<file path="src/rtl/value_change_logger.sv">
// value_change_logger: timestamps every change of in_data into a first-word-fall-through event FIFO.
// Defining VALUE_CHANGE_LOGGER_DROP_CNT_EN adds a saturating drop_cnt output.
module value_change_logger #(
    parameter int DATA_W = 8,
    parameter int TS_W   = 16,
    parameter int DEPTH  = 8
) (
    input  logic                    clk,
    input  logic                    rst_n,
    input  logic                    en,
    input  logic [DATA_W-1:0]       in_data,
    input  logic                    clr_ovf,
    output logic                    out_valid,
    input  logic                    out_ready,
    output logic [DATA_W-1:0]       out_data,
    output logic [TS_W-1:0]         out_ts,
    output logic [$clog2(DEPTH):0]  count,
`ifdef VALUE_CHANGE_LOGGER_DROP_CNT_EN
    output logic [7:0]              drop_cnt,
`endif
    output logic                    overflow
);
    localparam int AW = $clog2(DEPTH);
    localparam int CW = AW + 1;
    localparam logic [CW-1:0] FULL_C = CW'(DEPTH);

    logic [TS_W-1:0]   ts_q, ts_d;
    logic [DATA_W-1:0] prev_q, prev_d;
    logic              armed_q, armed_d;
    logic [AW-1:0]     wr_ptr_q, wr_ptr_d;
    logic [AW-1:0]     rd_ptr_q, rd_ptr_d;
    logic [CW-1:0]     count_q, count_d;
    logic              overflow_q, overflow_d;
    logic [DATA_W-1:0] mem_data_q [DEPTH];
    logic [TS_W-1:0]   mem_ts_q   [DEPTH];

    logic log_s, full_s, pop_s, push_s, drop_s;

    // Event detection and FIFO handshake decode; a pop frees the slot a full-FIFO push needs.
    always_comb begin
        log_s  = en && (!armed_q || (in_data != prev_q));
        full_s = (count_q == FULL_C);
        pop_s  = (count_q != {CW{1'b0}}) && out_ready;
        push_s = log_s && (!full_s || pop_s);
        drop_s = log_s && full_s && !pop_s;
    end

    // Next-state for timestamp, sample history, pointers, occupancy and sticky overflow.
    always_comb begin
        ts_d       = ts_q;
        prev_d     = prev_q;
        armed_d    = armed_q;
        wr_ptr_d   = wr_ptr_q;
        rd_ptr_d   = rd_ptr_q;
        count_d    = count_q;
        overflow_d = overflow_q;
        if (en) begin
            ts_d    = ts_q + TS_W'(1);
            prev_d  = in_data;
            armed_d = 1'b1;
        end else begin
            ts_d    = ts_q;
        end
        if (push_s) begin
            wr_ptr_d = wr_ptr_q + AW'(1);
        end else begin
            wr_ptr_d = wr_ptr_q;
        end
        if (pop_s) begin
            rd_ptr_d = rd_ptr_q + AW'(1);
        end else begin
            rd_ptr_d = rd_ptr_q;
        end
        if (push_s && !pop_s) begin
            count_d = count_q + CW'(1);
        end else if (pop_s && !push_s) begin
            count_d = count_q - CW'(1);
        end else begin
            count_d = count_q;
        end
        if (drop_s) begin
            overflow_d = 1'b1;
        end else if (clr_ovf) begin
            overflow_d = 1'b0;
        end else begin
            overflow_d = overflow_q;
        end
    end

    // Control state registers with asynchronous reset.
    always_ff @(posedge clk or negedge rst_n) begin
        if (!rst_n) begin
            ts_q       <= {TS_W{1'b0}};
            prev_q     <= {DATA_W{1'b0}};
            armed_q    <= 1'b0;
            wr_ptr_q   <= {AW{1'b0}};
            rd_ptr_q   <= {AW{1'b0}};
            count_q    <= {CW{1'b0}};
            overflow_q <= 1'b0;
        end else begin
            ts_q       <= ts_d;
            prev_q     <= prev_d;
            armed_q    <= armed_d;
            wr_ptr_q   <= wr_ptr_d;
            rd_ptr_q   <= rd_ptr_d;
            count_q    <= count_d;
            overflow_q <= overflow_d;
        end
    end

    // Event storage; contents are only meaningful below count, so no reset is needed.
    always_ff @(posedge clk) begin
        if (push_s) begin
            mem_data_q[wr_ptr_q] <= in_data;
            mem_ts_q[wr_ptr_q]   <= ts_q;
        end
    end

    assign out_valid = (count_q != {CW{1'b0}});
    assign out_data  = mem_data_q[rd_ptr_q];
    assign out_ts    = mem_ts_q[rd_ptr_q];
    assign count     = count_q;
    assign overflow  = overflow_q;

`ifdef VALUE_CHANGE_LOGGER_DROP_CNT_EN
    logic [7:0] drop_cnt_q, drop_cnt_d;

    // Saturating drop counter; a drop in the same cycle as clr_ovf still counts.
    always_comb begin
        drop_cnt_d = drop_cnt_q;
        if (drop_s) begin
            if (drop_cnt_q != 8'hFF) begin
                drop_cnt_d = drop_cnt_q + 8'd1;
            end else begin
                drop_cnt_d = drop_cnt_q;
            end
        end else if (clr_ovf) begin
            drop_cnt_d = 8'd0;
        end else begin
            drop_cnt_d = drop_cnt_q;
        end
    end

    // Drop counter register.
    always_ff @(posedge clk or negedge rst_n) begin
        if (!rst_n) begin
            drop_cnt_q <= 8'd0;
        end else begin
            drop_cnt_q <= drop_cnt_d;
        end
    end

    assign drop_cnt = drop_cnt_q;
`endif

endmodule
</file>
<file path="config.mk">
export PLATFORM = asap7
export DESIGN_NAME = value_change_logger
export DESIGN_NICKNAME = d
export VERILOG_FILES = /design/src/rtl/value_change_logger.sv
export SDC_FILE = /design/constraint.sdc
export NUM_CORES = 1
export LEC_CHECK = 0
export BUFFER_PORTS_ARGS = -buffer_cell BUFx2_ASAP7_75t_R
export CAP_MARGIN = 15
export CORE_ASPECT_RATIO = 0.5
export CORE_MARGIN = 1.5
export CORE_UTILIZATION = 40
export CORNER = TC
export CTS_CLUSTER_SIZE = 40
export DETAILED_ROUTE_END_ITERATION = 10
export SKIP_LAST_GASP = 1
export SLEW_MARGIN = 10
export SYNTH_ARGS = -nofsm -noshare
export SYNTH_HDL_FRONTEND = slang
export SYNTH_SLANG_ARGS = --single-unit
export TNS_END_PERCENT = 1
</file>
<file path="constraint.sdc">
# times in ps, capacitances in fF
create_clock -name clk -period 570 [get_ports clk]
set_clock_uncertainty 20 [all_clocks]
set_input_delay 0 -clock clk [delete_from_list [all_inputs] [get_ports clk]]
set_output_delay 0 -clock clk [all_outputs]
set_load 2 [all_outputs]
</file>
# Yosys cells after proc, flatten, opt, wreduce, memory -nomap -nowiden
# Memory sizes are Yosys's and may differ from the RTL's.
# Index checks and enable logic that the tools add are counted.
# op_classes
addsub	5
n_eq_ne	2
n_mux	6
n_reduce_logical	16
# ops
cell	n
16-bit by 1-bit adder with 16-bit output, second input constant	1
4-bit 2-to-1 mux	2
8-bit inequality test	1
1-bit logical AND	7
3-bit by 1-bit adder with 3-bit output, second input constant	2
4-bit by 1-bit adder with 4-bit output, second input constant	1
4-bit equality test, second input constant	1
1-bit logical NOT	4
1-bit 2-to-1 mux	4
2-bit nonzero test	2
4-bit nonzero test	1
4-bit by 1-bit subtractor with 4-bit output, second input constant	1
1-bit logical OR	2
# word_totals
input_bits	13
ramBits	192
out_inout_bits	30
mem_count	2
wordCells	38
register_bits	36
# memory_table
memory	words	word_bits	read_ports	rd_ports_with_merged_regs	wr	line	source
mem_ts_q	8	16	1	0	1	35	logic [TS_W-1:0] mem_ts_q [DEPTH];
mem_data_q	8	8	1	0	1	34	logic [DATA_W-1:0] mem_data_q [DEPTH];

# Longest topological paths before layout
# Gate-level depths: netlist (run 1).
# depth
ltp_word	8
mapped_depth	10

# Worst setup path after synthesis (run 1)
# Ideal clock, no wire load.
# synth_timing
path_kind	register to register
from	register prev_q[4]
to	register count_q[1] (netlist: count[1])
path_stages_with_launch	10
setup_time_ps	19.0
period_less_slack_ps	379.0
required_time_ps	531.0
path_buffers	1
slack_ps	191.0
t_arrival_ps	340.0
path_cell_list	DFFASRHQNx1 > XNOR2x1 > OR5x1 > BUFx6f > OA211x2 > INVx1 > FAx1 > NAND2x1 > OA211x2 > AO21x1
# synth_via
elab_chain_len	7
word_cells_on_any_way	9
cone_classes	1 x eq/ne; 1 x mux; 7 x reduce/logical
# synth_rtl
item	line	source
from (decl)	28	logic [DATA_W-1:0] prev_q, prev_d;
from (signal assigned)	94	prev_q <= {DATA_W{1'b0}};
from (signal assigned)	102	prev_q <= prev_d;
8-bit inequality test (*)	41	log_s = en && (!armed_q || (in_data != prev_q));
1-bit logical OR (*)	41	
1-bit logical AND (*)	41	
1-bit logical AND (*)	44	push_s = log_s && (!full_s || pop_s);
1-bit logical NOT	76	end else if (pop_s && !push_s) begin
1-bit logical AND	76	
2-bit nonzero test (no source line)	-	
to (signal assigned)	98	count_q <= {CW{1'b0}};
to (signal assigned)	106	count_q <= count_d;
to (decl)	32	logic [CW-1:0] count_q, count_d;
# Every way passes the cells marked *; elsewhere a longest branch is shown, timed or not.
# A chain may end at the register's enable or synchronous reset.

# Worst setup path after layout (run 1)
# layout_timing
from	register rd_ptr_q[1]
to	output port out_ts[8]
# layout_via
elab_chain_len	1
# layout_rtl
item	line	source
from (decl)	31	logic [AW-1:0] rd_ptr_q, rd_ptr_d;
from (signal assigned)	97	rd_ptr_q <= {AW{1'b0}};
from (signal assigned)	105	rd_ptr_q <= rd_ptr_d;
memory read 8 x 16 bit	-	
to (decl)	16	output logic [TS_W-1:0] out_ts,
# No other way between the ends.

==> results.yml, run 1 <==
min_path:
  min_path_type: "primary input to async pin"
power:
  share_clk_of_total_power_pct: 13.9
  p_leak_uw: 0.136
  pwr_density_cell_nw_per_um2: 14900
  seqPwrFrac_pct: 40.1
  p_int_uw: 1600
  ir_drop_mv: 5.01
  p_sw_uw: 972
  comb_power_share_pct: 46.0
  switching_share_pct: 37.7
sta:
  tightest_slew_ps: 271
  min_period_ps: 485
  timing.fmax_ghz: 2.06
  setup_violations: 0
  whs_ps: 2.88
  rsz0062_at_grt: "false"
  drv_slew: 0
  hold_viol_final: 0
  fin_tns_setup_ps: 0
  timing.slew.headroom_pct: 15.4
  finalCritPeriodShare_pct: 85.0
synthesis:
  syn_area_um2: 164
  syn_avg_cell_area_um2: 0.132
  ys_seq_area_share_pct: 42.4
  synth-seq-cells: 228
  ys_warn_count: 1
  synthCells: 1241
  synth_cell_types: 37
critical_path:
  path_delay_family: "compound AO/OA/AOI/OAI gates"
  cp.arrival_ps: 465
  path_max_fanout: 119
  crit_chain: "BUFx6f, OA211x2, OR3x1, OA21x2, BUFx2"
  cp_slowest_cell: "OA211x2"
  crit_buf_inv: 2
  crit_path_max_incr_delay_ps: 103
  cp-start-kind: "flop"
  cp.required_ps: 550
  endpoint_kind: "output port"
  path_class: "flop to output port"
clock_tree:
  cts-root-buf: "BUFx8"
  clkTransAtPathRegs_ps: 19
  cts_max_level: 1
  cts_setup_buffers: 0
  clock_path_buffers: 3
  cts-buffers-inserted: 14
  clk_latency_ps: 83
  cts_tree: "done"
  clock-sinks: 228
global_routing:
  first_global_vias: 10300
  grt_pass1_wl_um: 5740
  grt_max_degree: 120
  grt_usage_pct: 8.13
  grt_overflow: 0
drt:
  wirelength_um: 3760
  viasPerCell: 7.98
  drt_pass1_iterations: 4
  wl_per_cell_um: 2.64
  drc_errors: 0
  drtIter0Drc: 270
  final_antenna_net_count: 0
  vias: 11400
floorplanning:
  num_io_pins: 43
  die_h_um: 17.3
  initial_core_util_pct: 40.9
  coreArea_um2: 402
  die_w_um: 31.7
  placementRows: 52
  die-area_um2: 549
place:
  port_buffers: 42
  dp_hpwl_um: 2160
  gp_congestion: 0.537
  place_inst: 1344
layout:
  final_cell_count_no_fill: 1424
  final_cell_mix: "DFFHQNx1 (192), AOI21x1 (129), AND3x1 (128), INVx1 (127), BUFx2 (99)"
  diodes: 0
  drive_above_1_share_pct: 29.0
  finish.net_count: 1299
  fillers: 2015
  layout.area.seq_um2: 69.6
  multi_input_area_um2: 78.3
  final_common_cell: "DFFHQNx1"
  areaGrowthSynthToFinish_pct: 5.20
flow_run:
  cap_violations: 0
run_status:
  status: "finished, final reports clean"
## area by class of cell
type	count	share of cell area, %
Timing Repair Buffer	111	4.86
Clock inverter	6	0.481
Inverter	128	3.25
Tap cell	131	2.21
Multi-Input combinational cell	766	45.3
Clock buffer	18	2.74
Sequential cell	228	40.3
Tie cell	36	0.911
## power by group through the flow
stage	registers [uW]	logic (uW)	clock network, uW
floorplan	994	1070	0
global placement	1050	1160	0
detailed placement	1050	1180	0
CTS	1030	1190	359
global route	1050	1240	374
finish	1030	1190	358
## repair_timing
action / in CTS / in global routing
hold buffers: 55 / 1
gates resized for setup: 0 / 0
hold endpoints to repair: 119 / 1
## tightest hold or removal path: cells and delay by family
kind                   cells  cell delay [ps]
buffers and inverters      6              147
## registers in the layout (all words and copies together) (netlist names)
register	flops
rd_ptr_q	3
overflow	1
mem_ts_q	128
mem_data_q	64
wr_ptr_q	3
armed_q	1
prev_q	8
ts_q	16
count	4
## synthesized netlist by cell type, drive strengths merged
cell / count / area (um^2)
OR4: 5 / 0.525
OR3: 48 / 4.21
TIEHI: 1 / 0.0437
AND2: 7 / 0.612
OA211: 76 / 8.86
OA22: 1 / 0.146
DFFASRHQN: 36 / 13.6
BUF: 118 / 10.8
NOR2: 23 / 2.13
AO21: 94 / 8.34
NAND2: 80 / 7.35
XNOR2: 18 / 2.99
XOR2: 9 / 1.44
AO22: 1 / 0.131
AND4: 1 / 0.102
OR2: 21 / 1.87
OA21: 76 / 7.76
AOI21: 129 / 15.0
OR5: 4 / 0.467
OAI21: 23 / 2.68
FA: 1 / 0.204
INV: 128 / 5.60
NAND3: 1 / 0.160
DFFHQN: 192 / 56.0
AND3: 148 / 13.2
## per-layer routing
metal / part of all wire, % / global-route usage [%] / routed length, um
M5: 1.2 / 0.838 / 45
M2: 41 / 19.7 / 1550
M3: 49 / 16.8 / 1840
M4: 8.5 / 1.89 / 319
M6: 0 / 0 / 0
M7: 0 / 0 / 0
## worst paths after layout
kind	from	end	slack (ps)	cells after the start
min reg2reg	mem_ts_q[3][3]$_DFFE_PP_	mem_ts_q[3][3]$_DFFE_PP_	33	1
min in group clk	in_data[5]	mem_data_q[4][5]$_DFFE_PP_	5	6
max in group asynchronous	rst_n	ts_q[10]$_DFFE_PN0P_	473	6
min	rst_n	count[2]$_DFFE_PN0P_	3	6
max reg2reg	prev_q[6]$_DFFE_PN0P_	mem_data_q[7][5]$_DFFE_PP_	124	5
max	rd_ptr_q[1]$_DFFE_PN0P_	out_ts[8]	85	5
## cells by family after synthesis
| family | synth area share, % |
|---|---|
| AO/OA/AOI/OAI | 26.1 |
| adder cells (fa/ha/maj) | 0.124 |
| flip-flops | 42.4 |
| buffers and inverters | 9.97 |
| XOR/XNOR | 2.70 |
| other | 0.0266 |
| AND/OR/NAND/NOR | 18.7 |
## per-stage QoR
stage | worst slack [ps] | total power, uW | util [%] | cell area (um^2)
floorplan | 191 | 2070 | - | 166
global placement | 145 | 2210 | 40.6 | 163
detailed placement | 137 | 2230 | 40.6 | 163
CTS | 134 | 2580 | 43.0 | 173
global route | 110 | 2660 | 43.0 | 173
finish | 85.5 | 2580 | 43.0 | 173
(Power assumes the default switching activity.)
==> inputs of run 2 (changes only) <==
--- a/config.mk
+++ b/config.mk
@@ -13,6 +13,7 @@
 export CORNER = TC
 export CTS_CLUSTER_SIZE = 40
 export DETAILED_ROUTE_END_ITERATION = 10
+export PLACE_DENSITY = 0.7
 export SKIP_LAST_GASP = 1
 export SLEW_MARGIN = 10
 export SYNTH_ARGS = -nofsm -noshare
==> run 2 against run 1 <==
Compared with the run above:
- via count is 0.11% lower
- die area did not move
- flip-flop and latch count did not move
- sequential power is essentially flat
- sequential share of layout area up 0.071 points
- critical path depth unchanged
- final cell count down 0.42%
- highest routed layer unchanged
- critical endpoint is now out_ts[14]
- clock-buffer cell count up 3
- setup slack improved by 43 ps
- first-iteration DRC count up 30%
==> results.yml, run 2 (synthesized netlist as in run 1, its figures left out) <==
run_status:
  status: "finished, final reports clean"
power:
  pwr_density_cell_nw_per_um2: 14900
  power.total_uw: 2580
  ir_drop_mv: 4.30
  p_leak_uw: 0.136
critical_path:
  path_delay_family: "compound AO/OA/AOI/OAI gates"
  crit_chain: "BUFx6f, OA211x2, OR3x1, OA21x2, BUFx2"
  crit_path_max_incr_delay_ps: 89
  path_max_fanout: 120
  endpoint_kind: "output port"
  cp_slowest_cell: "OA211x2"
  cp.arrival_ps: 422
  cp.required_ps: 550
  cp-start-kind: "flop"
  crit_buf_inv: 2
  path_class: "flop to output port"
drt:
  final_antenna_net_count: 0
  drtIter0Drc: 351
  drc_errors: 0
  drt_pass1_iterations: 4
  vias: 11300
  wl_per_cell_um: 2.51
  wirelength_um: 3560
  viasPerCell: 8.00
layout:
  layout.area.seq_um2: 69.6
  drive_above_1_share_pct: 28.7
  top_register: "mem_ts_q"
  final_cell_mix: "DFFHQNx1 (192), AOI21x1 (129), AND3x1 (128), INVx1 (127), BUFx2 (97)"
  fillers: 1896
  largest_reg_flops: 128
  multi_input_area_um2: 78.3
  diodes: 0
  final_common_cell: "DFFHQNx1"
  finish.net_count: 1294
  areaGrowthSynthToFinish_pct: 5.01
  reg_top3: "mem_ts_q x128, mem_data_q x64, ts_q x16"
sta:
  drv_slew: 0
  hold_viol_final: 0
  tightest_slew_ps: 248
  whs_ps: 2.39
  timing.fmax_ghz: 2.26
  finalCritPeriodShare_pct: 77.5
  setup_violations: 0
  rsz0062_at_grt: "false"
  fin_tns_setup_ps: 0
  timing.slew.headroom_pct: 22.6
  min_period_ps: 442
place:
  port_buffers: 42
  dp_hpwl_um: 2050
  gp_congestion: 0.544
floorplanning:
  die-area_um2: 549
  coreArea_um2: 402
  die_h_um: 17.3
  die_w_um: 31.7
  initial_core_util_pct: 40.9
  placementRows: 52
  num_io_pins: 43
min_path:
  min_path_type: "primary input to flop"
clock_tree:
  cts_tree: "done"
  clk_latency_ps: 83
  cts_max_level: 1
  cts-buffers-inserted: 13
  cts_resized: 0
  cts-root-buf: "BUFx8"
  clock_path_buffers: 3
  clkTransAtPathRegs_ps: 20
  clock-sinks: 228
global_routing:
  grt_pass1_wl_um: 5480
  grt_overflow: 0
  first_global_vias: 10400
  grt_max_degree: 121
  grt_usage_pct: 7.68
flow_run:
  cap_violations: 0
-- run 2: power by group --
| group | internal (uW) | switching (uW) |
|---|---|---|
| clock network | 199 | 165 |
| logic | 577 | 603 |
| registers | 846 | 186 |
-- run 2: repair_timing --
action                                 CTS  global route
hold buffers                            53             0
setup buffers                            0             0
endpoints found under the hold margin  119             0
-- run 2: layout make-up --
class / count / area share [%]
Clock buffer: 21 / 3.11
Inverter: 128 / 3.25
Tie cell: 36 / 0.912
Tap cell: 131 / 2.21
Clock inverter: 1 / 0.0845
Timing Repair Buffer: 107 / 4.72
Multi-Input combinational cell: 766 / 45.4
Sequential cell: 228 / 40.4
-- run 2: worst reg2reg max path: stages (launching register included) --
cell         delay, ps
DFFASRHQNx1         72
XNOR2x1             29
OR5x1               69
OA21x2              77
NAND2x2            104
AO21x1              51
-- run 2: final timing paths --
check,cells after the start,end,slack (ps),startpoint
setup / recovery,5,out_ts[14],128,rd_ptr_q[1]$_DFFE_PN0P_
hold / removal,6,mem_data_q[3][3]$_DFFE_PP_,2,in_data[3]
setup reg to reg,5,mem_data_q[3][7]$_DFFE_PP_,130,prev_q[7]$_DFFE_PN0P_
hold reg to reg,1,mem_ts_q[3][11]$_DFFE_PP_,33,mem_ts_q[3][11]$_DFFE_PP_
max in group asynchronous,6,ts_q[9]$_DFFE_PN0P_,477,rst_n
min in group asynchronous,6,rd_ptr_q[0]$_DFFE_PN0P_,6,rst_n
-- run 2: metal layers --
layer  up-vias  track usage, %  wire, um
M1        4207               -         -
M2        6345            19.0      1390
M3         727            16.0      1740
M4          66            1.06       364
M5           0           0.984        64
M6           0               0         0
M7           -               0         0
-- run 2: per-stage QoR --
stage,setup WS [ps],cells,util (%),instance area [um^2]
floorplan,191,1276,-,166
global placement,148,1343,40.6,163
detailed placement,143,1343,40.6,163
CTS,141,1418,42.9,173
global route,116,1418,42.9,173
finish,128,1418,42.9,173
==> inputs of run 3 (changes only) <==
==> constraint.sdc (replaced) <==
# times in ps, capacitances in fF
create_clock -name clk -period 421 [get_ports clk]
set_clock_uncertainty 20 [all_clocks]
set_input_delay 0 -clock clk [delete_from_list [all_inputs] [get_ports clk]]
set_output_delay 0 -clock clk [all_outputs]
set_load 2 [all_outputs]
==> run 3 against run 2 <==
Compared with the run above:
- the flow now finishes with violations (hold timing, setup timing)
- non-clock buffer count up 22
- setup slack got worse by 140 ps
- sequential power up 31%
- final cell count rose by 1.6%
- core utilization rose by 0.47 points
- largest power group unchanged
- register-to-register slack got worse by 120 ps
- via count rose by 0.96%
- first-iteration DRC count fell by 21%
- clock-buffer cell count is 3 lower
- critical path type unchanged
- power increased by 36%
- global-route usage rose by 0.060 points
==> results.yml, run 3 (synthesized netlist as in run 1, its figures left out) <==
run_status:
  status: "finished, violations left"
  violations: "hold timing, setup timing"
power:
  p_leak_uw: 0.139
  pwr_density_cell_nw_per_um2: 20100
  ir_drop_mv: 5.65
min_path:
  min_path_type: "primary input to flop"
floorplanning:
  coreArea_um2: 402
  die-area_um2: 549
  placementRows: 52
  num_io_pins: 43
  die_h_um: 17.3
  die_w_um: 31.7
  initial_core_util_pct: 40.9
layout:
  final_cell_mix: "DFFHQNx1 (192), AOI21x1 (129), AND3x1 (128), INVx1 (127), BUFx2 (95)"
  finish.net_count: 1316
  diodes: 0
  drive_above_1_share_pct: 29.9
  fillers: 1875
  largest_reg_flops: 128
  final_common_cell: "DFFHQNx1"
  utilization_pct: 43.4
  stdcell_area_um2: 174
  multi_input_area_um2: 78.3
  reg_top3: "mem_ts_q x128, mem_data_q x64, ts_q x16"
  layout.area.seq_um2: 69.6
  areaGrowthSynthToFinish_pct: 6.16
  top_register: "mem_ts_q"
global_routing:
  grt_pass1_wl_um: 5570
  grt_max_degree: 121
  grt_usage_pct: 7.74
  first_global_vias: 10500
  grt_overflow: 0
drt:
  drtIter0Drc: 277
  vias: 11500
  wirelength_um: 3600
  viasPerCell: 7.95
  final_antenna_net_count: 0
  wl_per_cell_um: 2.50
  drt_pass1_iterations: 4
  drc_errors: 0
critical_path:
  path_max_fanout: 107
  crit_path_max_incr_delay_ps: 95
  cp.arrival_ps: 416
  endpoint_kind: "output port"
  cp.required_ps: 401
  cp-start-kind: "flop"
  cp_slowest_cell: "OA211x2"
  crit_chain: "BUFx6f, OA211x2, OR3x1, OA21x2, BUFx2"
  path_class: "flop to output port"
clock_tree:
  cts-buffers-inserted: 13
  cts_setup_buffers: 0
  clock-sinks: 228
  clk_latency_ps: 83
  cts_tree: "done"
  clock_path_buffers: 3
  cts-root-buf: "BUFx8"
  cts_max_level: 1
  clkTransAtPathRegs_ps: 21
place:
  placed_area_um2: 165
  gp_congestion: 0.569
  dp_hpwl_um: 2180
  port_buffers: 42
  dp_slack_ps: 7.35
sta:
  fin_ws_ps: -14.9
  rsz0062_at_grt: "true"
  whs_ps: -0.261
  finalCritPeriodShare_pct: 104
  tightest_slew_ps: 275
  timing.slew.headroom_pct: 14.2
  min_period_ps: 436
  fin_tns_setup_ps: -59.5
  hold_viol_final: 2
  drv_slew: 0
  setup_violations: 9
  timing.fmax_ghz: 2.29
flow_run:
  cap_violations: 0
-- run 3: cell count changes in the layout (fill, tap and decap cells not counted), moves of 2 or more --
cell and delta:
BUFx3 +21, BUFx4f -2, BUFx2 -2, BUFx8 +2, INVx4 +2
-- run 3: final timing paths --
kind,start,to,slack [ps],depth (start not counted)
max in group asynchronous,rst_n,ts_q[13]$_DFFE_PN0P_,331,6
min in group asynchronous,rst_n,count[3]$_DFFE_PN0P_,3,6
worst max register to register,prev_q[6]$_DFFE_PN0P_,count[1]$_DFFE_PN0P_,7,8
worst min register to register,mem_ts_q[3][6]$_DFFE_PP_,mem_ts_q[3][6]$_DFFE_PP_,33,1
worst min-delay path,in_data[3],mem_data_q[4][3]$_DFFE_PP_,-0.3,6
worst max-delay path,rd_ptr_q[0]$_DFFE_PN0P_,out_ts[13],-15,5
-- run 3: cell type report --
| class | instances | area share, % |
|---|---|---|
| Multi-Input combinational cell | 766 | 44.9 |
| Timing Repair Buffer | 129 | 5.88 |
| Tap cell | 131 | 2.19 |
| Sequential cell | 228 | 39.9 |
| Clock buffer | 18 | 2.81 |
| Clock inverter | 4 | 0.226 |
| Tie cell | 36 | 0.903 |
| Inverter | 128 | 3.22 |
-- run 3: critical path: cells and delay by family, from the launching register on --
kind | cells | cell delay, ps
simple gates | 1 | 32
buf+inv | 2 | 63
compound gates | 2 | 115
flops | 1 | 65
-- run 3: metrics by stage --
step,cells,total power (uW)
after floorplan,1276,2800
after global placement,1365,3010
after detailed placement,1365,3040
after CTS,1440,3510
after global routing,1440,3620
final,1440,3510
-- run 3: metal layers --
layer | wire length [um] | part of all wire, % | track usage [%] | vias to the layer above
M2 | 1350 | 38 | 18.7 | 6370
M5 | 60 | 1.7 | 0.918 | 0
M6 | 0 | 0 | 0 | 0
M1 | - | - | - | 4252
M4 | 417 | 12 | 1.68 | 65
M7 | 0 | 0 | 0 | -
M3 | 1770 | 49 | 16.0 | 767
-- run 3: what timing repair did --
action / CTS / global route
endpoints found under the hold margin: 124 / 0
setup endpoints to repair: 0 / 18
gates resized for setup: 0 / 3
hold buffers: 53 / 0
-- run 3: power breakdown --
part | leakage [uW] | internal, uW | total, uW | switching (uW)
combinational | 0.0812 | 804 | 1680 | 876
clock | 0.00806 | 251 | 480 | 229
sequential | 0.0500 | 1140 | 1350 | 209
total | 0.139 | 2200 | 3510 | 1310
